The PDK used here is IHP SG13G2 with a modified .lib file: the timing, capacitance and power values were changed, while the .lef, .gds and wire RC files are unchanged. All results below are for the modified .lib, and differ from what the original PDK gives.

File: src/rtl/multicycle_ctrl.sv
// Multi-cycle RV32I control sequencer: FETCH/DECODE/EXEC/MEM/WB over a req/ack memory port,
// with illegal-opcode and bus-timeout traps and a retired-instruction counter.
module multicycle_ctrl #(
  parameter int TIMEOUT_CYC = 16,
  parameter int CNT_W       = 32,
  parameter bit TRAP_EN     = 1'b1
) (
  input  logic             clk_w_i,
  input  logic             rst_w_i_l,
  input  logic [6:0]       opcode_w_i,
  input  logic             cmp_true_w_i_h,
  input  logic             mem_ack_w_i_h,
  input  logic             trap_clr_w_i_h,
  output logic             mem_req_w_o_h,
  output logic             mem_we_w_o_h,
  output logic             ir_wr_w_o_h,
  output logic             pc_wr_w_o_h,
  output logic             reg_write_w_o_h,
  output logic             alu_src_a_w_o,
  output logic             alu_src_b_w_o,
  output logic             mem_to_reg_w_o_h,
  output logic             imm_to_reg_w_o_h,
  output logic             pc_to_reg_w_o,
  output logic             trap_w_o_h,
  output logic [1:0]       trap_cause_w_o,
  output logic [2:0]       state_w_o,
  output logic [CNT_W-1:0] instr_cnt_w_o
);

  typedef enum logic [2:0] {
    S_IDLE   = 3'd0,
    S_FETCH  = 3'd1,
    S_DECODE = 3'd2,
    S_EXEC   = 3'd3,
    S_MEM    = 3'd4,
    S_WB     = 3'd5,
    S_TRAP   = 3'd6
  } state_t;

  localparam logic [1:0] CAUSE_NONE    = 2'b00;
  localparam logic [1:0] CAUSE_ILLEGAL = 2'b01;
  localparam logic [1:0] CAUSE_TIMEOUT = 2'b10;

  localparam int TO_W = (TIMEOUT_CYC > 2) ? $clog2(TIMEOUT_CYC) : 1;
  localparam logic [TO_W-1:0] TO_LAST = TO_W'(TIMEOUT_CYC - 1);

  state_t           state_q, state_nxt;
  logic [1:0]       cause_q, cause_nxt;
  logic [TO_W-1:0]  to_cnt_q;
  logic [CNT_W-1:0] instr_cnt_q;

  logic is_jal, is_jalr, is_lui, is_auipc, is_branch;
  logic is_store, is_load, is_opimm, is_op, is_legal;

  assign is_jal    = (opcode_w_i == 7'b1101111);
  assign is_jalr   = (opcode_w_i == 7'b1100111);
  assign is_lui    = (opcode_w_i == 7'b0110111);
  assign is_auipc  = (opcode_w_i == 7'b0010111);
  assign is_branch = (opcode_w_i == 7'b1100011);
  assign is_store  = (opcode_w_i == 7'b0100011);
  assign is_load   = (opcode_w_i == 7'b0000011);
  assign is_opimm  = (opcode_w_i == 7'b0010011);
  assign is_op     = (opcode_w_i == 7'b0110011);
  assign is_legal  = is_jal | is_jalr | is_lui | is_auipc | is_branch |
                     is_store | is_load | is_opimm | is_op;

  // Strobes are Mealy outputs of the registered state; IDLE (the reset state) drives none,
  // so an asserted reset zeroes every strobe without waiting for a clock.
  always_comb begin
    // NOTE: every output gets a default before the case so no path leaves one unassigned,
    // which would otherwise infer a latch.
    state_nxt        = state_q;
    cause_nxt        = cause_q;
    mem_req_w_o_h    = 1'b0;
    mem_we_w_o_h     = 1'b0;
    ir_wr_w_o_h      = 1'b0;
    pc_wr_w_o_h      = 1'b0;
    reg_write_w_o_h  = 1'b0;
    alu_src_a_w_o    = 1'b0;
    alu_src_b_w_o    = 1'b0;
    mem_to_reg_w_o_h = 1'b0;
    imm_to_reg_w_o_h = 1'b0;
    pc_to_reg_w_o    = 1'b0;

    if (state_q == S_EXEC || state_q == S_MEM || state_q == S_WB) begin
      alu_src_a_w_o = is_jal | is_jalr | is_auipc | is_branch;
      alu_src_b_w_o = is_jal | is_jalr | is_auipc | is_branch |
                      is_store | is_load | is_opimm;
    end

    unique case (state_q)
      S_IDLE:  state_nxt = S_FETCH;
      S_FETCH: begin
        mem_req_w_o_h = 1'b1;
        if (mem_ack_w_i_h) begin
          ir_wr_w_o_h = 1'b1;
          pc_wr_w_o_h = 1'b1;
          state_nxt   = S_DECODE;
        end
      end
      S_DECODE: begin
        if (is_legal) begin
          state_nxt = S_EXEC;
        end else if (TRAP_EN) begin
          state_nxt = S_TRAP;
          cause_nxt = CAUSE_ILLEGAL;
        end else begin
          state_nxt = S_FETCH;
        end
      end
      S_EXEC: begin
        state_nxt = S_FETCH;
        if (is_jal || is_jalr) begin
          reg_write_w_o_h = 1'b1;
          pc_to_reg_w_o   = 1'b1;
          pc_wr_w_o_h     = 1'b1;
        end else if (is_branch) begin
          pc_wr_w_o_h = cmp_true_w_i_h;
        end else if (is_lui) begin
          reg_write_w_o_h  = 1'b1;
          imm_to_reg_w_o_h = 1'b1;
        end else if (is_auipc || is_op || is_opimm) begin
          reg_write_w_o_h = 1'b1;
        end else if (is_load || is_store) begin
          state_nxt = S_MEM;
        end
      end
      S_MEM: begin
        mem_req_w_o_h = 1'b1;
        mem_we_w_o_h  = is_store;
        if (mem_ack_w_i_h) state_nxt = is_load ? S_WB : S_FETCH;
      end
      S_WB: begin
        reg_write_w_o_h  = 1'b1;
        mem_to_reg_w_o_h = 1'b1;
        state_nxt        = S_FETCH;
      end
      S_TRAP: begin
        if (trap_clr_w_i_h) begin
          state_nxt = S_FETCH;
          cause_nxt = CAUSE_NONE;
        end
      end
      default: state_nxt = S_IDLE;
    endcase

    // An ack in the last allowed cycle completes the request instead of trapping.
    if (TRAP_EN && mem_req_w_o_h && !mem_ack_w_i_h && to_cnt_q == TO_LAST) begin
      state_nxt = S_TRAP;
      cause_nxt = CAUSE_TIMEOUT;
    end
  end

  // NOTE: state registers use non-blocking assignments so every flop samples pre-edge values.
  always_ff @(posedge clk_w_i or negedge rst_w_i_l) begin
    if (!rst_w_i_l) begin
      state_q     <= S_IDLE;
      cause_q     <= CAUSE_NONE;
      to_cnt_q    <= '0;
      instr_cnt_q <= '0;
    end else begin
      state_q <= state_nxt;
      cause_q <= cause_nxt;

      // Any state change (entry to FETCH/MEM included) or an ack restarts the wait count.
      if (state_nxt != state_q || mem_ack_w_i_h) to_cnt_q <= '0;
      else if (mem_req_w_o_h)                    to_cnt_q <= to_cnt_q + TO_W'(1);

      if (state_nxt == S_FETCH &&
          (state_q == S_DECODE || state_q == S_EXEC || state_q == S_MEM || state_q == S_WB))
        instr_cnt_q <= instr_cnt_q + CNT_W'(1);
    end
  end

  assign trap_w_o_h     = (state_q == S_TRAP);
  assign trap_cause_w_o = cause_q;
  assign state_w_o      = state_q;
  assign instr_cnt_w_o  = instr_cnt_q;

endmodule

File: config.mk
export PLATFORM = ihp-sg13g2
export DESIGN_NAME = multicycle_ctrl
export DESIGN_NICKNAME = d
export VERILOG_FILES = /design/src/rtl/multicycle_ctrl.sv
export SDC_FILE = /design/constraint.sdc
export NUM_CORES = 1
export LEC_CHECK = 0
export ABC_AREA = 1
export BUFFER_PORTS_ARGS = -buffer_cell sg13g2_buf_2
export CORE_MARGIN = 18
export CORE_UTILIZATION = 38
export DETAILED_ROUTE_END_ITERATION = 8
export LIB_FILES = /design/modified/sg13g2_stdcell_typ_1p20V_25C.lib
export SLEW_MARGIN = 25
export SYNTH_ARGS = -nofsm -noshare
export SYNTH_HDL_FRONTEND = slang
export SYNTH_SLANG_ARGS = --single-unit
File: constraint.sdc
create_clock -name clk_w_i -period 4.04 [get_ports clk_w_i]
set_input_delay 0.202 -clock clk_w_i [delete_from_list [all_inputs] [get_ports clk_w_i]]
set_output_delay 0.202 -clock clk_w_i [all_outputs]
set_load 0.01 [all_outputs]
File: ihp-sg13g2_excerpts/config.mk
# Some lines of ihp-sg13g2/config.mk
# A value set with ?= is a default, which the design's own settings replace.
export DONT_USE_CELLS += \
sg13g2_lgcp_1 \
sg13g2_sighold \
sg13g2_slgcp_1 \
sg13g2_dfrbp_2
export CORE_MARGIN ?= 17.5
export PLACE_DENSITY ?= 0.65
export MIN_ROUTING_LAYER    ?= Metal2
export MAX_ROUTING_LAYER    ?= Metal5
File: ihp-sg13g2_excerpts/tech.lef
# Some lines of ihp-sg13g2/lef/sg13g2_tech.lef
LAYER Metal1
  TYPE ROUTING ;
  DIRECTION HORIZONTAL ;
  PITCH 0.42 ;
  WIDTH 0.16 ;
END Metal1
LAYER Metal2
  TYPE ROUTING ;
  DIRECTION VERTICAL ;
  PITCH 0.48 ;
  WIDTH 0.20 ;
END Metal2
LAYER Metal3
  TYPE ROUTING ;
  DIRECTION HORIZONTAL ;
  PITCH 0.42 ;
  WIDTH 0.20 ;
END Metal3
LAYER Metal4
  TYPE ROUTING ;
  DIRECTION VERTICAL ;
  PITCH 0.48 ;
  WIDTH 0.20 ;
END Metal4
LAYER Metal5
  TYPE ROUTING ;
  DIRECTION HORIZONTAL ;
  PITCH 0.42 ;
  WIDTH 0.20 ;
END Metal5
# Some lines of ihp-sg13g2/lef/sg13g2_stdcell.lef
SITE CoreSite
  CLASS CORE ;
  SIZE 0.48 BY 3.78 ;
END CoreSite
File: ihp-sg13g2_excerpts/setRC.tcl
# Some lines of ihp-sg13g2/setRC.tcl
# kohm/um and pF/um, for estimates until the routed wires are extracted.
set_layer_rc -layer Metal2 -resistance 2.53519E-03 -capacitance 1.69121E-04
set_layer_rc -layer Metal3 -resistance 1.54329E-03 -capacitance 1.82832E-04
set_layer_rc -layer Metal4 -resistance 6.31424E-04 -capacitance 1.66454E-04
set_layer_rc -layer Metal5 -resistance 6.84051E-04 -capacitance 8.57431E-05
set_wire_rc -signal -resistance 2.07259E-03 -capacitance 1.73072E-04
set_wire_rc -clock -resistance 2.48603E-03 -capacitance 1.44812E-04
File: ihp-sg13g2_excerpts/modified/cells.lib
/* Modified .lib (not the original IHP SG13G2 values) */
/* Excerpt of the modified library that the flow read. It holds, for a selection of cell families,
   the type with the most instances after synthesis of run 1. Some cells of the worst setup path
   after synthesis of run 1 are included. Delay tables are given for some arcs of that path, cut to
   the rows and columns near its slews and loads. Of an arc's conditions, only those that set its
   delay on the path are kept. Further tables are examples, with their first few index points only.
   Everything else is left out. */
/* /design/modified/sg13g2_stdcell_typ_1p20V_25C.lib (modified) */
library (sg13g2_stdcell_typ_1p20V_25C) {
  delay_model : table_lookup;
  capacitive_load_unit (1,pf);
  leakage_power_unit : "1pW";
  time_unit : "1ns";
  voltage_unit : "1V";
  nom_voltage : 1.2;
  power_lut_template (POWER_7x7ds1) {
    variable_1 : input_transition_time;
    variable_2 : total_output_net_capacitance;
  }
  lu_table_template (TIMING_DELAY_7x7ds1) {
    variable_1 : input_net_transition;
    variable_2 : total_output_net_capacitance;
  }
  power_lut_template (passive_POWER_7x1ds1) {
    variable_1 : input_transition_time;
  }
  cell (sg13g2_a21oi_1) {
    area : 9.072;
    cell_leakage_power : 60.6728;
    pin (Y) {
      direction : "output";
      function : "!((A1*A2)+B1)";
      max_capacitance : 0.3;
      timing () {
        related_pin : "A1";
        timing_sense : negative_unate;
        timing_type : combinational;
        cell_rise (TIMING_DELAY_7x7ds1) {
          index_1 ("0.0186, 0.0966, 0.174");
          index_2 ("0.001, 0.0234, 0.039");
          values ( \
            "0.0426883, 0.16262, 0.24455", \
            "0.0661095, 0.192157, 0.274473", \
            "0.0789303, 0.216991, 0.300355" \
          );
        }
      }
    }
    pin (A1) {
      direction : "input";
      capacitance : 0.00352629;
    }
    pin (A2) {
      direction : "input";
      capacitance : 0.0035679;
    }
    pin (B1) {
      direction : "input";
      capacitance : 0.0033676;
    }
  }
  cell (sg13g2_and3_1) {
    area : 12.7008;
    cell_leakage_power : 65.9979;
    pin (X) {
      direction : "output";
      function : "(A*B*C)";
      max_capacitance : 0.3;
      timing () {
        related_pin : "A";
        timing_sense : positive_unate;
        timing_type : combinational;
        cell_rise (TIMING_DELAY_7x7ds1) {
          index_1 ("0.0186, 0.0966");
          index_2 ("0.001, 0.0234");
          values ( \
            "0.0818094, 0.150612", \
            "0.110747, 0.180014" \
          );
        }
      }
    }
    pin (A) {
      direction : "input";
      capacitance : 0.00342322;
    }
    pin (B) {
      direction : "input";
      capacitance : 0.00339445;
    }
    pin (C) {
      direction : "input";
      capacitance : 0.00340535;
    }
  }
  cell (sg13g2_dfrbpq_1) {
    area : 48.9888;
    cell_leakage_power : 326.73;
    pin (Q) {
      direction : "output";
      function : "IQ";
      max_capacitance : 0.3;
      timing () {
        related_pin : "CLK";
        timing_sense : non_unate;
        timing_type : rising_edge;
        cell_rise (TIMING_DELAY_7x7ds1) {
          index_1 ("0.0186, 0.0966, 0.174");
          index_2 ("0.0234, 0.039");
          values ( \
            "0.274729, 0.328441", \
            "0.32203, 0.375886", \
            "0.35371, 0.407552" \
          );
        }
      }
    }
    pin (CLK) {
      direction : "input";
      capacitance : 0.00390525;
      internal_power () {
        rise_power (passive_POWER_7x1ds1) {
          index_1 ("0.0186, 0.0966, 0.174");
          values ( \
            "0.0123724, 0.0119398, 0.0119693" \
          );
        }
      }
    }
    pin (D) {
      direction : "input";
      capacitance : 0.00200166;
    }
    pin (RESET_B) {
      direction : "input";
      capacitance : 0.00717219;
    }
    ff (IQ,IQN) {
      clear : "RESET_B'";
      clocked_on : "CLK";
      next_state : "D";
    }
  }
  cell (sg13g2_inv_1) {
    area : 5.4432;
    cell_leakage_power : 32.7617;
    pin (Y) {
      direction : "output";
      function : "!(A)";
      max_capacitance : 0.3;
      timing () {
        related_pin : "A";
        timing_sense : negative_unate;
        timing_type : combinational;
        cell_fall (TIMING_DELAY_7x7ds1) {
          index_1 ("0.174, 0.3294, 0.6408");
          index_2 ("0.001, 0.0234");
          values ( \
            "0.0640166, 0.192907", \
            "0.0812395, 0.257607", \
            "0.104859, 0.353177" \
          );
        }
      }
    }
    pin (A) {
      direction : "input";
      capacitance : 0.00338359;
    }
  }
  cell (sg13g2_nand2_1) {
    area : 7.2576;
    cell_leakage_power : 42.2477;
    pin (Y) {
      direction : "output";
      function : "!(A*B)";
      max_capacitance : 0.3;
    }
    pin (A) {
      direction : "input";
      capacitance : 0.00334768;
    }
    pin (B) {
      direction : "input";
      capacitance : 0.00345462;
    }
  }
  cell (sg13g2_nand2_2) {
    area : 10.8864;
    pin (Y) {
      direction : "output";
      function : "!(A*B)";
      max_capacitance : 0.6;
      timing () {
        related_pin : "A";
        timing_sense : negative_unate;
        timing_type : combinational;
        cell_fall (TIMING_DELAY_7x7ds1) {
          index_1 ("0.0966, 0.174, 0.3294");
          index_2 ("0.001, 0.0468, 0.078");
          values ( \
            "0.0671566, 0.234441, 0.327324", \
            "0.083434, 0.284063, 0.382644", \
            "0.105343, 0.362135, 0.477376" \
          );
        }
      }
    }
    pin (A) {
      direction : "input";
      capacitance : 0.00648628;
    }
    pin (B) {
      direction : "input";
      capacitance : 0.00662723;
    }
  }
  cell (sg13g2_nor2_1) {
    area : 7.2576;
    cell_leakage_power : 45.6079;
    pin (Y) {
      direction : "output";
      function : "!(A+B)";
      max_capacitance : 0.3;
    }
    pin (A) {
      direction : "input";
      capacitance : 0.0031319;
    }
    pin (B) {
      direction : "input";
      capacitance : 0.00300663;
    }
  }
  cell (sg13g2_nor3_1) {
    area : 9.072;
    pin (Y) {
      direction : "output";
      function : "!(A+B+C)";
      max_capacitance : 0.3;
      timing () {
        related_pin : "B";
        timing_sense : negative_unate;
        timing_type : combinational;
        cell_rise (TIMING_DELAY_7x7ds1) {
          index_1 ("0.0186, 0.0966");
          index_2 ("0.001, 0.0234");
          values ( \
            "0.0863078, 0.3269", \
            "0.116744, 0.361662" \
          );
        }
      }
    }
    pin (A) {
      direction : "input";
      capacitance : 0.00310131;
    }
    pin (B) {
      direction : "input";
      capacitance : 0.00311293;
    }
    pin (C) {
      direction : "input";
      capacitance : 0.00298572;
    }
  }
  cell (sg13g2_o21ai_1) {
    area : 9.072;
    cell_leakage_power : 93.7136;
    pin (Y) {
      direction : "output";
      function : "!((A1+A2)*B1)";
      max_capacitance : 0.3;
      timing () {
        related_pin : "A1";
        timing_sense : negative_unate;
        timing_type : combinational;
        cell_rise (TIMING_DELAY_7x7ds1) {
          index_1 ("0.0186, 0.0966, 0.174");
          index_2 ("0.001, 0.0234, 0.039");
          values ( \
            "0.0494627, 0.165484, 0.244928", \
            "0.0705577, 0.189464, 0.269117", \
            "0.0842742, 0.209986, 0.289931" \
          );
        }
      }
      internal_power () {
        related_pin : "B1";
        rise_power (POWER_7x7ds1) {
          index_1 ("0.0186, 0.0966");
          index_2 ("0.001, 0.0234, 0.039");
          values ( \
            "0.00207137, 0.00269951, 0.00269018", \
            "0.00188378, 0.00241082, 0.00245849" \
          );
        }
      }
    }
    pin (A1) {
      direction : "input";
      capacitance : 0.00323669;
    }
    pin (A2) {
      direction : "input";
      capacitance : 0.00320698;
    }
    pin (B1) {
      direction : "input";
      capacitance : 0.00308124;
    }
  }
  cell (sg13g2_or2_2) {
    area : 10.8864;
    cell_leakage_power : 94.1466;
    pin (X) {
      direction : "output";
      function : "(A+B)";
      max_capacitance : 0.6;
      timing () {
        related_pin : "A";
        timing_sense : positive_unate;
        timing_type : combinational;
        cell_rise (TIMING_DELAY_7x7ds1) {
          index_1 ("0.0186, 0.0966");
          index_2 ("0.001, 0.0468, 0.078");
          values ( \
            "0.0719036, 0.149242, 0.196388", \
            "0.116772, 0.19494, 0.242068" \
          );
        }
      }
    }
    pin (A) {
      direction : "input";
      capacitance : 0.00329116;
    }
    pin (B) {
      direction : "input";
      capacitance : 0.00306006;
    }
  }
  cell (sg13g2_xnor2_1) {
    area : 14.5152;
    cell_leakage_power : 93.4882;
    pin (Y) {
      direction : "output";
      function : "!(A^B)";
      max_capacitance : 0.3;
      timing () {
        related_pin : "B";
        timing_sense : positive_unate;
        timing_type : combinational;
        when : "A";
        cell_rise (TIMING_DELAY_7x7ds1) {
          index_1 ("0.0186, 0.0966");
          index_2 ("0.001, 0.0234");
          values ( \
            "0.0680719, 0.134896", \
            "0.100331, 0.168662" \
          );
        }
      }
      internal_power () {
        related_pin : "B";
        rise_power (POWER_7x7ds1) {
          index_1 ("0.0186, 0.0966, 0.174");
          index_2 ("0.001, 0.0234, 0.039");
          values ( \
            "0.010182, 0.0101396, 0.00990865", \
            "0.00975036, 0.00995215, 0.00990312", \
            "0.0097575, 0.00997, 0.00989961" \
          );
        }
      }
    }
    pin (A) {
      direction : "input";
      capacitance : 0.00708346;
    }
    pin (B) {
      direction : "input";
      capacitance : 0.00641127;
    }
  }
}
Results with the modified .lib:
# After elaboration in Yosys (flattened, before gate mapping)
# Index checks and enable logic that the tools add are counted.
# totals
reg_bits,41
inputBits,12
output_inout_bits,48
wordCells,98
# op_classes
addsub,2
eq_ne,20
muxes,39
n_bitwise,13
reduce_logical,20
# ops
op,count
$mux 3,11
$add 32x1->32 const B,1
$eq 7x6->1 const B,3
$eq 7x7->1 const B,3
$mux 1,19
$pmux 3 s6,1
$eq 7x5->1 const B,2
$or 1x1->1,13
$logic_or 1x1->1,10
$eq 3x3->1 const B,3
$mux 4,2
$eq 7x2->1 const B,1
$eq 3x1->1 const B,2
$eq 3x2->1 const B,2
$mux 2,3
$add 4x1->4 const B,1
$eq 4x4->1 const B,1
$pmux 1 s2,2
$pmux 2 s2,1
$reduce_or 2->1,2
$logic_and 1x1->1,3
$logic_not 3->1,1
$ne 3x2->1 const B,1
$ne 3x3->1,1
other kinds (5),5

# Longest topological paths before layout
# Gate-level depths: netlist of run 1.
# logic_depth
depth_word,15
ltp_mapped,16
mapped_depth_nobuf,16

# Least setup slack after synthesis of run 1
# No wires, ideal clock.
# synth_path
path_kind,reg2reg
startpoint,"register state_q[0], in the netlist state_w_o[0]"
endpoint,"register instr_cnt_q[16], in the netlist instr_cnt_w_o[16]"
setup_ps,158
t_arrival_ps,2107
required_time_ps,3882
slack_ps,1775
stages_incl_launch_ff,14
n_path_buf,0
synth_period_minus_slack_ps,2265
cell_sequence,dfrbpq_1 -> inv_4 -> nor3_1 -> inv_1 -> nand2b_2 -> nor2_1 -> nor2_2 -> inv_4 -> nor3_2 -> nand2_2 -> nor3_2 -> nand2_2 -> nor2_2 -> xnor2_1
# synth_via
elab_chain_len,8
elab_cells_between_ends,22
cone_classes,7 x eq/ne; 6 x mux; 9 x reduce/logical
# synth_lines
item,line,text
"start, declared",47,"state_t state_q, state_nxt;"
"start signal, assigned",162,state_q <= state_nxt;
$eq 3x3->1 / $eq 3x1->1 (equally long branches),"91, 170",
$reduce_or 2->1 (no source line),--,
$mux 1,91,unique case (state_q)
$logic_and 1x1->1 (2 in a row),148,if (TRAP_EN && mem_req_w_o_h && !mem_ack_w_i_h && to_cnt_q == TO_LAST) begin
$mux 3,148,
$eq 3x1->1,169,if (state_nxt == S_FETCH &&
$logic_and 1x1->1 *,169,
"end signal, assigned",171,instr_cnt_q <= instr_cnt_q + CNT_W'(1);
"end, declared",50,logic [CNT_W-1:0] instr_cnt_q;
# Every way passes the cells marked *; elsewhere a longest branch is shown, timed or not.
# A chain may end at the register's enable or synchronous reset.

# Worst setup path after layout of run 1
# layout_path
startpoint,"register state_q[2], in the netlist state_w_o[2]"
endpoint,"register instr_cnt_q[31], in the netlist instr_cnt_w_o[31]"
# Same word-level chain as after synthesis.

# The excerpt's cells in the synthesized netlist of run 1
# synth_cell_usage
cell,count,area_um2
dfrbpq_1,41,2008.5
inv_1,31,168.7
nand2_1,24,174.2
xnor2_1,23,333.8
nor2_1,22,159.7
o21ai_1,20,181.4
a21oi_1,10,90.7
nor3_1,9,81.6
nand2_2,8,87.1
and3_1,3,38.1
or2_2,1,10.9
other types (14),57,660.4
total,249,3995.3

# Cell delays on the worst setup path before layout of run 1
# No wires, ideal clock.
# synth_launch
path_kind,reg2reg
launch_clk_at_ns,0.0000
# synth_path_arcs
cell,pins,edge_in_out,input_transition_ns,load_pF,arc_delay_ns,out_arrival_ns
dfrbpq_1,CLK -> Q,rise -> rise,0.0000,0.0365,0.3086,0.3086
inv_4,A -> Y,rise -> fall,0.1930,0.0180,0.0795,0.3882
nor3_1,B -> Y,fall -> rise,0.0588,0.0169,0.2743,0.6625
inv_1,A -> Y,rise -> fall,0.2998,0.0094,0.1407,0.8032
nand2b_2,B -> Y,fall -> rise,0.1053,0.0062,0.0695,0.8727
nor2_1,B -> Y,rise -> fall,0.0546,0.0183,0.0974,0.9701
nor2_2,A -> Y,fall -> rise,0.1232,0.0476,0.2629,1.2330
inv_4,A -> Y,rise -> fall,0.2589,0.0214,0.0951,1.3280
nor3_2,C -> Y,fall -> rise,0.0728,0.0130,0.1428,1.4708
nand2_2,A -> Y,rise -> fall,0.1491,0.0179,0.1483,1.6191
nor3_2,C -> Y,fall -> rise,0.1168,0.0161,0.1755,1.7946
nand2_2,A -> Y,rise -> fall,0.1776,0.0120,0.1325,1.9271
nor2_2,B -> Y,fall -> rise,0.1010,0.0064,0.0874,2.0145
xnor2_1,B -> Y,rise -> rise,0.0714,0.0020,0.0929,2.1074
# synth_capture
t_arrival_ns,2.1074
required_time_ns,3.8821
slack_ns,1.7747

Results with the modified .lib:
==> impl_metrics.tcl, run 1 <==
set metrics [dict create \
    outcome "completed" \
    antenna_found_initial 0 \
    clock_path_buffers 2 \
    wirelength_mm 7.37 \
    antenna_cells 0 \
    worstPathMaxFanout 6 \
    synth-simple-area-share 0.264 \
    yosysWarnings 1 \
    grtUsagemetal2 0.136 \
    fin_nets 338 \
    core_um2 10000 \
    initial_core_util 0.398 \
    cts.sinks 41 \
    final_area_um2 4810 \
    critPathLaunchType "register" \
    grt_use_metal3 0.0894 \
    fin_cells 331 \
    r2r_slack_ns 1.58 \
    grt.total_usage 0.0550 \
    rsz0062_at_grt "false" \
    die_h_um 139 \
    end_kind "register" \
    tap_cells 0 \
    syn_area_um2 4000 \
    syn_avg_cell_area_um2 16.0 \
    tightest_slew_ns 0.403 \
    fin_worst_skew_ns 0.00722 \
    viasPerCell 5.51 \
    syn-num-nets 261 \
    fillers 611 \
    post-place-cells 315 \
    die_w_um 139 \
    grt_pass1_wl_mm 11.9 \
    worstHoldPathType "in -> async" \
    layout-drive-gt1-share 0.326 \
    grt_use_metal4 0 \
    cts_tree "built" \
    leakagePower_uw 0.202 \
    syn_inst 249 \
    drv_cap 0 \
    crit_type "reg -> reg" \
    timing.rr.start "state_w_o[2]" \
    dr.pass1.iters 4 \
    hold_violations 0 \
    synth_comb_area_leader "simple AND/OR/NAND/NOR gates" \
    grt_max_degree 9 \
    port-buffer-count 59 \
    tns_ns 0 \
    period_needed_ns 2.46 \
    gp_congestion 0.494 \
    path_clk_slew_ns 0.07 \
    multi_input_area_um2 1760 \
    final.period_utilization 0.608 \
    vdd_drop_max_uv 3940 \
    cts_buffers 9 \
    ys_types 25 \
    worstSkewPairLatency_ns 0.34 \
    detail-route-antenna-nets 0 \
    drv_fanout 0 \
    route.detailed.wl_per_inst_um 22.3 \
    place_hpwl_mm 6.04 \
    slew_viol_final 0 \
    maxSlewHeadroom 0.839 \
    area_growth_pct 20.5 \
    core.rowCount 26 \
    reg2regPathDepth 11 \
    powerDensity_nw_per_um2 269 \
    synthMuxAreaShare 0 \
    post_cts_resized 0 \
    vias 1823 \
    max_freq_ghz 0.407 \
    grt_pass1_vias 1933 \
    ys_ff_latch 41 \
    arrival_ns 2.63 \
    regArea_um2 2010 \
    remaining_drc_errors 0 \
    h-tree-depth 3 \
    setup_violations 0 \
    die-area_um2 19200 \
    synthXorXnorAreaFrac 0.102 \
    timing.rr.end "instr_cnt_w_o[31]" \
    synth-compound-area-share 0.0754 \
    utilization 0.479 \
    placed_area_um2 4580 \
    cts_setup_buffers 0 \
    overflow 0 \
    seq_area_frac_synth 0.503 \
    busiest_layer "Metal2" \
    critical_path_required_ns 4.22 \
    hold_buffers 0 \
    dr.first_iter.drc_count 73 \
    clock-root-buffer "buf_4" \
    io_pins 60 \
]
[sequential cells by signal, summed over array words and instances, names as in the netlist]
| register | count |
|---|---|
| to_cnt_q | 4 |
| instr_cnt_w_o | 32 |
| trap_cause_w_o | 2 |
| state_w_o | 3 |
[per-stage QoR]
step | hold WS (ns) | power [uW] | worst slack, ns
3_5_place_dp | 0.345 | 1050 | 1.62
2_1_floorplan | 0.322 | 930 | 1.77
3_3_place_gp | 0.346 | 1040 | 1.63
4_1_cts | 0.121 | 1310 | 1.58
5_1_grt | 0.112 | 1360 | 1.26
6_report | 0.133 | 1290 | 1.58
[Yosys cell counts, drive strengths merged]
cell type  instances  area (um^2)
dfrbpq            41         2010
inv               37          223
nand2             32          261
nor2              25          192
xnor2             23          334
o21ai             20          181
nor3              19          245
nor2b             13          132
a21oi             10         90.7
nand3              9         81.6
xor2               5         72.6
and3               3         38.1
nand2b             3         32.7
a221oi             2         29.0
and2               2         18.1
nand4              2         21.8
nor4               2         21.8
or2                1         10.9
[how the worst max path moves through the flow]
stage	slack, ns	from	to
2_1_floorplan	1.77	state_w_o[0]	instr_cnt_w_o[16]
3_3_place_gp	1.63	instr_cnt_w_o[14]	instr_cnt_w_o[31]
3_5_place_dp	1.62	instr_cnt_w_o[17]	instr_cnt_w_o[31]
4_1_cts	1.58	instr_cnt_w_o[17]	instr_cnt_w_o[31]
5_1_grt	1.26	instr_cnt_w_o[14]	instr_cnt_w_o[31]
6_report	1.58	state_w_o[2]	instr_cnt_w_o[31]
[where the power goes]
group          internal [uW]  switching [uW]
sequential               689            46.0
clock                    148             116
combinational            125             170
total                    962             332
[metal layers]
| layer | routed length, um | share of wire |
|---|---|---|
| Metal3 | 3270 | 0.44 |
| Metal4 | 49 | 0.0066 |
| Metal5 | 0 | 0 |
| Metal2 | 4050 | 0.55 |
[kinds of logic (layout without fill, tap and decap cells)]
logic type / count (synthesis) / count (layout)
and+or+nand+nor: 111 / 111
DFF: 41 / 41
buffers and inverters: 37 / 119
AOI/OAI and AO/OA: 32 / 32
xor gates and xnor gates: 28 / 28
[critical path: stages (launching register included)]
cell and delay, ns:
dfrbpq_1 0.37, inv_4 0.09, nor3_1 0.26, inv_1 0.16
nand2b_2 0.08, nor2_1 0.12, nor3_2 0.21, nand2_2 0.16
nor3_2 0.22, nand3_1 0.33, nor3_2 0.18, xnor2_1 0.12
[area by class of cell]
type | count | area share
clock buffer | 16 | 0.0482
inverter | 37 | 0.0464
timing repair buffer | 66 | 0.122
sequential | 41 | 0.417
multi-input combinational | 171 | 0.366
[cells in the final DEF, fill, tap and decap left out, types with 7 or more instances in the layout]
cell       n
a21oi_1   10
buf_1      7
buf_2     59
buf_4     16
dfrbpq_1  41
inv_1     31
nand2_1   24
nand2_2    8
nand3_1    9
nor2_1    22
nor2b_1    9
nor3_1     9
nor3_2    10
o21ai_1   20
xnor2_1   23
No activity file was read; power rests on OpenSTA's default activity.
==> run 2, diff against run 1 <==
Clock period 4.04 ns to 2 ns, I/O delays scaled along.
Results with the modified .lib:
==> impl_metrics.tcl, run 2 (synthesized netlist as in run 1, its figures left out) <==
set metrics [dict create \
    dr.pass1.iters 4 \
    multi_input_area_um2 1830 \
    post-place-ws_ns -0.0417 \
    fin_cells 400 \
    route.detailed.wl_per_inst_um 20.4 \
    detail-route-antenna-nets 0 \
    grt_pass1_vias 2171 \
    grt_max_degree 9 \
    end_kind "register" \
    power.switching_uw 718 \
    core.rowCount 26 \
    outcome "completed" \
    critPathLaunchType "register" \
    intPower_uw 2040 \
    arrival_ns 2.16 \
    area_growth_pct 36.1 \
    die-area_um2 19200 \
    wirelength_mm 8.15 \
    tightest_slew_ns 0.399 \
    drv_cap 0 \
    seqPwrFrac 0.538 \
    placed_area_um2 5040 \
    regArea_um2 2020 \
    worst_slack_ns 0.0289 \
    clkPwrFrac 0.193 \
    die_h_um 139 \
    tns_ns 0 \
    power.share.switching 0.260 \
    grt_pass1_wl_mm 13.0 \
    cts_buffers 9 \
    die_w_um 139 \
    viasPerCell 5.06 \
    worstSkewPairLatency_ns 0.34 \
    clock_path_buffers 2 \
    path_clk_slew_ns 0.07 \
    io_pins 60 \
    worstPathMaxFanout 7 \
    vias 2023 \
    clock-root-buffer "buf_4" \
    fin_nets 407 \
    leakagePower_uw 0.182 \
    vdd_drop_max_uv 4890 \
    gp_congestion 0.544 \
    period_needed_ns 1.97 \
    slew_viol_final 0 \
    port-buffer-count 59 \
    place_hpwl_mm 6.73 \
    final_common_cell "buf_1" \
    remaining_drc_errors 0 \
    worstHoldPathType "in -> async" \
    rsz0062_at_grt "true" \
    hold_ws_ns 0.0769 \
    tap_cells 0 \
    powerDensity_nw_per_um2 508 \
    power.share.combinational 0.269 \
    grt.total_usage 0.0597 \
    fin_worst_skew_ns 0.00502 \
    final_area_um2 5440 \
    layout-drive-gt1-share 0.340 \
    layout_common_cells "buf_1, buf_2, dfrbpq_1, inv_1, xnor2_1" \
    antenna_cells 0 \
    critical_path_required_ns 2.19 \
    initial_core_util 0.398 \
    h-tree-depth 3 \
    crit_type "reg -> reg" \
    final.period_utilization 0.986 \
    fillers 593 \
    core_um2 10000 \
    post-place-cells 371 \
    largest_reg_flops 32 \
    overflow 0 \
    maxSlewHeadroom 0.841 \
    antenna_found_initial 0 \
    max_freq_ghz 0.507 \
    drv_fanout 0 \
    hold_violations 0 \
    cts_tree "built" \
    setup_violations 0 \
    dr.first_iter.drc_count 138 \
    cts.sinks 41 \
]
==> run 2: cell types whose count changed in the layout (fill, tap and decap cells not counted), sizes merged <==
| cell | previous run | this run |
|---|---|---|
| buf | 82 | 151 |
==> run 2: power by group through the flow <==
stage	Combinational, uW	Sequential (uW)	Clock, uW
2_1_floorplan	363	1530	0
3_3_place_gp	700	1500	0
3_5_place_dp	714	1510	0
4_1_cts	720	1480	544
5_1_grt	823	1500	580
6_report	743	1480	533
==> run 2: worst paths after layout <==
path                                      to        startpoint  slack (ns)  cells after the start
min in group clk_w_i       trap_cause_w_o[1]     mem_ack_w_i_h        0.08                      4
max in group asynchronous  instr_cnt_w_o[15]         rst_w_i_l        1.26                      3
max reg2reg                instr_cnt_w_o[16]      state_w_o[1]        0.03                     15
max                        instr_cnt_w_o[16]      state_w_o[1]        0.03                     15
min reg2reg                 instr_cnt_w_o[6]  instr_cnt_w_o[6]        0.37                      1
min                        instr_cnt_w_o[20]         rst_w_i_l        0.08                      1
==> run 2: what timing repair did <==
action / in CTS / in global routing
gates resized for setup: 3 / 12
endpoints found under the setup margin: 5 / 23
pin swaps: 8 / 9
hold buffers: 0 / 0
setup buffers: 3 / 10
==> run 2: per-layer routing <==
metal / track usage / wire [um] / vias up
Metal5: 0 / 0 / -
Metal3: 0.105 / 3890 / 10
Metal4: 0 / 36 / 0
Metal1: - / - / 1131
Metal2: 0.137 / 4220 / 882
==> run 2: layout make-up <==
type                       instances  area share
clock buffer                      16      0.0427
timing repair buffer             135       0.207
inverter                          37      0.0417
multi-input combinational        171       0.336
sequential                        41       0.372
==> run 2: critical path, stage by stage, from the launching register on <==
cell	delay, ns
dfrbpq_2	0.30
nor3_2	0.10
nor2_2	0.10
inv_2	0.06
nand2_2	0.05
o21ai_1	0.07
nor2_2	0.09
o21ai_1	0.10
nor2_2	0.15
inv_4	0.06
nor3_2	0.13
nand2_2	0.15
nor3_2	0.15
nand2_2	0.13
nor2_2	0.09
xnor2_1	0.10
==> run 2: through the flow <==
step | utilization | total power (uW)
after floorplan | - | 1890
after global placement | 0.502 | 2200
after detailed placement | 0.502 | 2220
after CTS | 0.529 | 2750
after global routing | 0.541 | 2900
final | 0.541 | 2760
==> run 3, diff against run 2 <==
Settings changed: ABC_AREA 1 to default.
Results with the modified .lib:
==> impl_metrics.tcl, run 3 <==
set metrics [dict create \
    seq_area_frac_synth 0.492 \
    fin_nets 343 \
    die_h_um 140 \
    outcome "completed" \
    tap_cells 0 \
    detail-route-antenna-nets 0 \
    multi_input_area_um2 1940 \
    final.period_utilization 0.911 \
    synth_area_leader_cell "dfrbpq_1" \
    syn_avg_cell_area_um2 17.0 \
    critical_path_required_ns 2.21 \
    worstPathMaxFanout 8 \
    clock_path_buffers 2 \
    cts_tree "built" \
    regArea_um2 2010 \
    fin_worst_skew_ns 0.00570 \
    setup_violations 0 \
    drv_cap 0 \
    grt_pass1_vias 2055 \
    hold_violations 0 \
    ys_ff_latch 41 \
    grt_pass1_wl_mm 13.0 \
    worst_slack_ns 0.177 \
    place_hpwl_mm 6.43 \
    route.detailed.wl_per_inst_um 24.1 \
    wirelength_mm 8.11 \
    worstHoldPathType "in -> async" \
    crit_type "reg -> reg" \
    post-place-cells 316 \
    post-synth-top-count-cell "dfrbpq_1" \
    area_growth_pct 22.7 \
    leakagePower_uw 0.209 \
    fin_cells 336 \
    overflow 0 \
    critPathLaunchType "register" \
    clock-root-buffer "buf_4" \
    io_pins 60 \
    maxSlewHeadroom 0.842 \
    cts_buffers 9 \
    end_kind "register" \
    dr.pass1.iters 4 \
    grt_max_degree 9 \
    post-place-ws_ns 0.160 \
    max_freq_ghz 0.549 \
    vias 1942 \
    die-area_um2 19500 \
    port-buffer-count 59 \
    antenna_found_initial 0 \
    viasPerCell 5.78 \
    yosys.area.top_type_share 0.492 \
    syn_inst 240 \
    layout_common_cells "buf_2, dfrbpq_1, xnor2_1, nand4_1, buf_1" \
    vdd_drop_max_uv 4750 \
    cts.sinks 41 \
    dr.first_iter.drc_count 133 \
    initial_core_util 0.388 \
    ys_types 30 \
    hold_ws_ns 0.0409 \
    worstSkewPairLatency_ns 0.35 \
    drv_fanout 0 \
    antenna_cells 0 \
    yosysWarnings 1 \
    utilization 0.476 \
    layout-drive-gt1-share 0.271 \
    h-tree-depth 3 \
    powerDensity_nw_per_um2 512 \
    period_needed_ns 1.82 \
    syn_area_um2 4090 \
    synth_ff_type "dfrbpq_1" \
    synthTopCellsByCount "dfrbpq_1, xnor2_1, nand4_1, nand3_1, nand2_1" \
    final_common_cell "buf_2" \
    r2r_slack_ns 0.18 \
    core.rowCount 27 \
    tightest_slew_ns 0.397 \
    synth.area.top_cells "dfrbpq_1, xnor2_1, nand4_1, nand3_1, and2_1" \
    grt.total_usage 0.0592 \
    arrival_ns 2.03 \
    die_w_um 140 \
    gp_congestion 0.478 \
    fillers 655 \
    remaining_drc_errors 0 \
    path_clk_slew_ns 0.07 \
    syn-num-nets 252 \
    slew_viol_final 0 \
    largest_reg_flops 32 \
    core_um2 10500 \
]
-- run 3: per-layer routing --
| metal | wire (um) | track usage | up-vias |
|---|---|---|---|
| Metal1 | - | - | 1057 |
| Metal2 | 4790 | 0.159 | 876 |
| Metal3 | 3280 | 0.0871 | 9 |
| Metal4 | 30 | 0 | 0 |
| Metal5 | 0 | 0 | - |
-- run 3: worst max-delay path, stage by stage, from the launching register on --
cell and delay, ns:
dfrbpq_1 0.34, nand3b_1 0.32, and2_1 0.19, nor2_2 0.20, buf_1 0.24, nand4_1 0.25
xnor2_1 0.14
-- run 3: kinds of logic (layout without fill, tap and decap cells) --
kind of cell / count (synthesis) / count (layout) / share of synthesized area
and+or+nand+nor: 117 / 117 / 0.274
muxes: 2 / 2 / 0.00888
AOI/OAI and AO/OA: 24 / 24 / 0.0595
buffers and inverters: 20 / 116 / 0.0377
DFF: 41 / 41 / 0.492
xor gates and xnor gates: 36 / 36 / 0.128
-- run 3: where the power goes --
part	total, uW	switching (uW)	internal [uW]
Clock	539	240	298
Combinational	559	296	263
Sequential	1470	85.1	1390
-- run 3: worst paths after layout --
kind,startpoint,endpoint,cells after the start
setup reg to reg,state_w_o[0],instr_cnt_w_o[15],6
setup / recovery,state_w_o[0],instr_cnt_w_o[15],6
min in group clk_w_i,trap_clr_w_i_h,trap_cause_w_o[1],4
max in group asynchronous,rst_w_i_l,instr_cnt_w_o[8],3
hold reg to reg,instr_cnt_w_o[31],instr_cnt_w_o[31],1
hold / removal,rst_w_i_l,instr_cnt_w_o[24],1
-- run 3: what timing repair did --
item | 4_1_cts | 5_1_grt
setup endpoints to repair | 0 | 5
setup buffers | 0 | 3
endpoints found under the hold margin | 1 | 0
gates resized for setup | 0 | 4
hold buffers | 1 | 0
-- run 3: stage by stage --
stage	area [um^2]	total power (uW)	setup TNS, ns
after floorplan	4090	1840	0
after global placement	4730	2050	0
after detailed placement	4730	2050	0
after CTS	4980	2580	0
after global routing	5020	2680	-0.00717
final	5020	2570	0
-- run 3: cell type report --
class / instances / share of cell area
clock buffer: 16 / 0.0463
timing repair buffer: 88 / 0.154
multi-input combinational: 179 / 0.386
sequential: 41 / 0.401
inverter: 12 / 0.0130
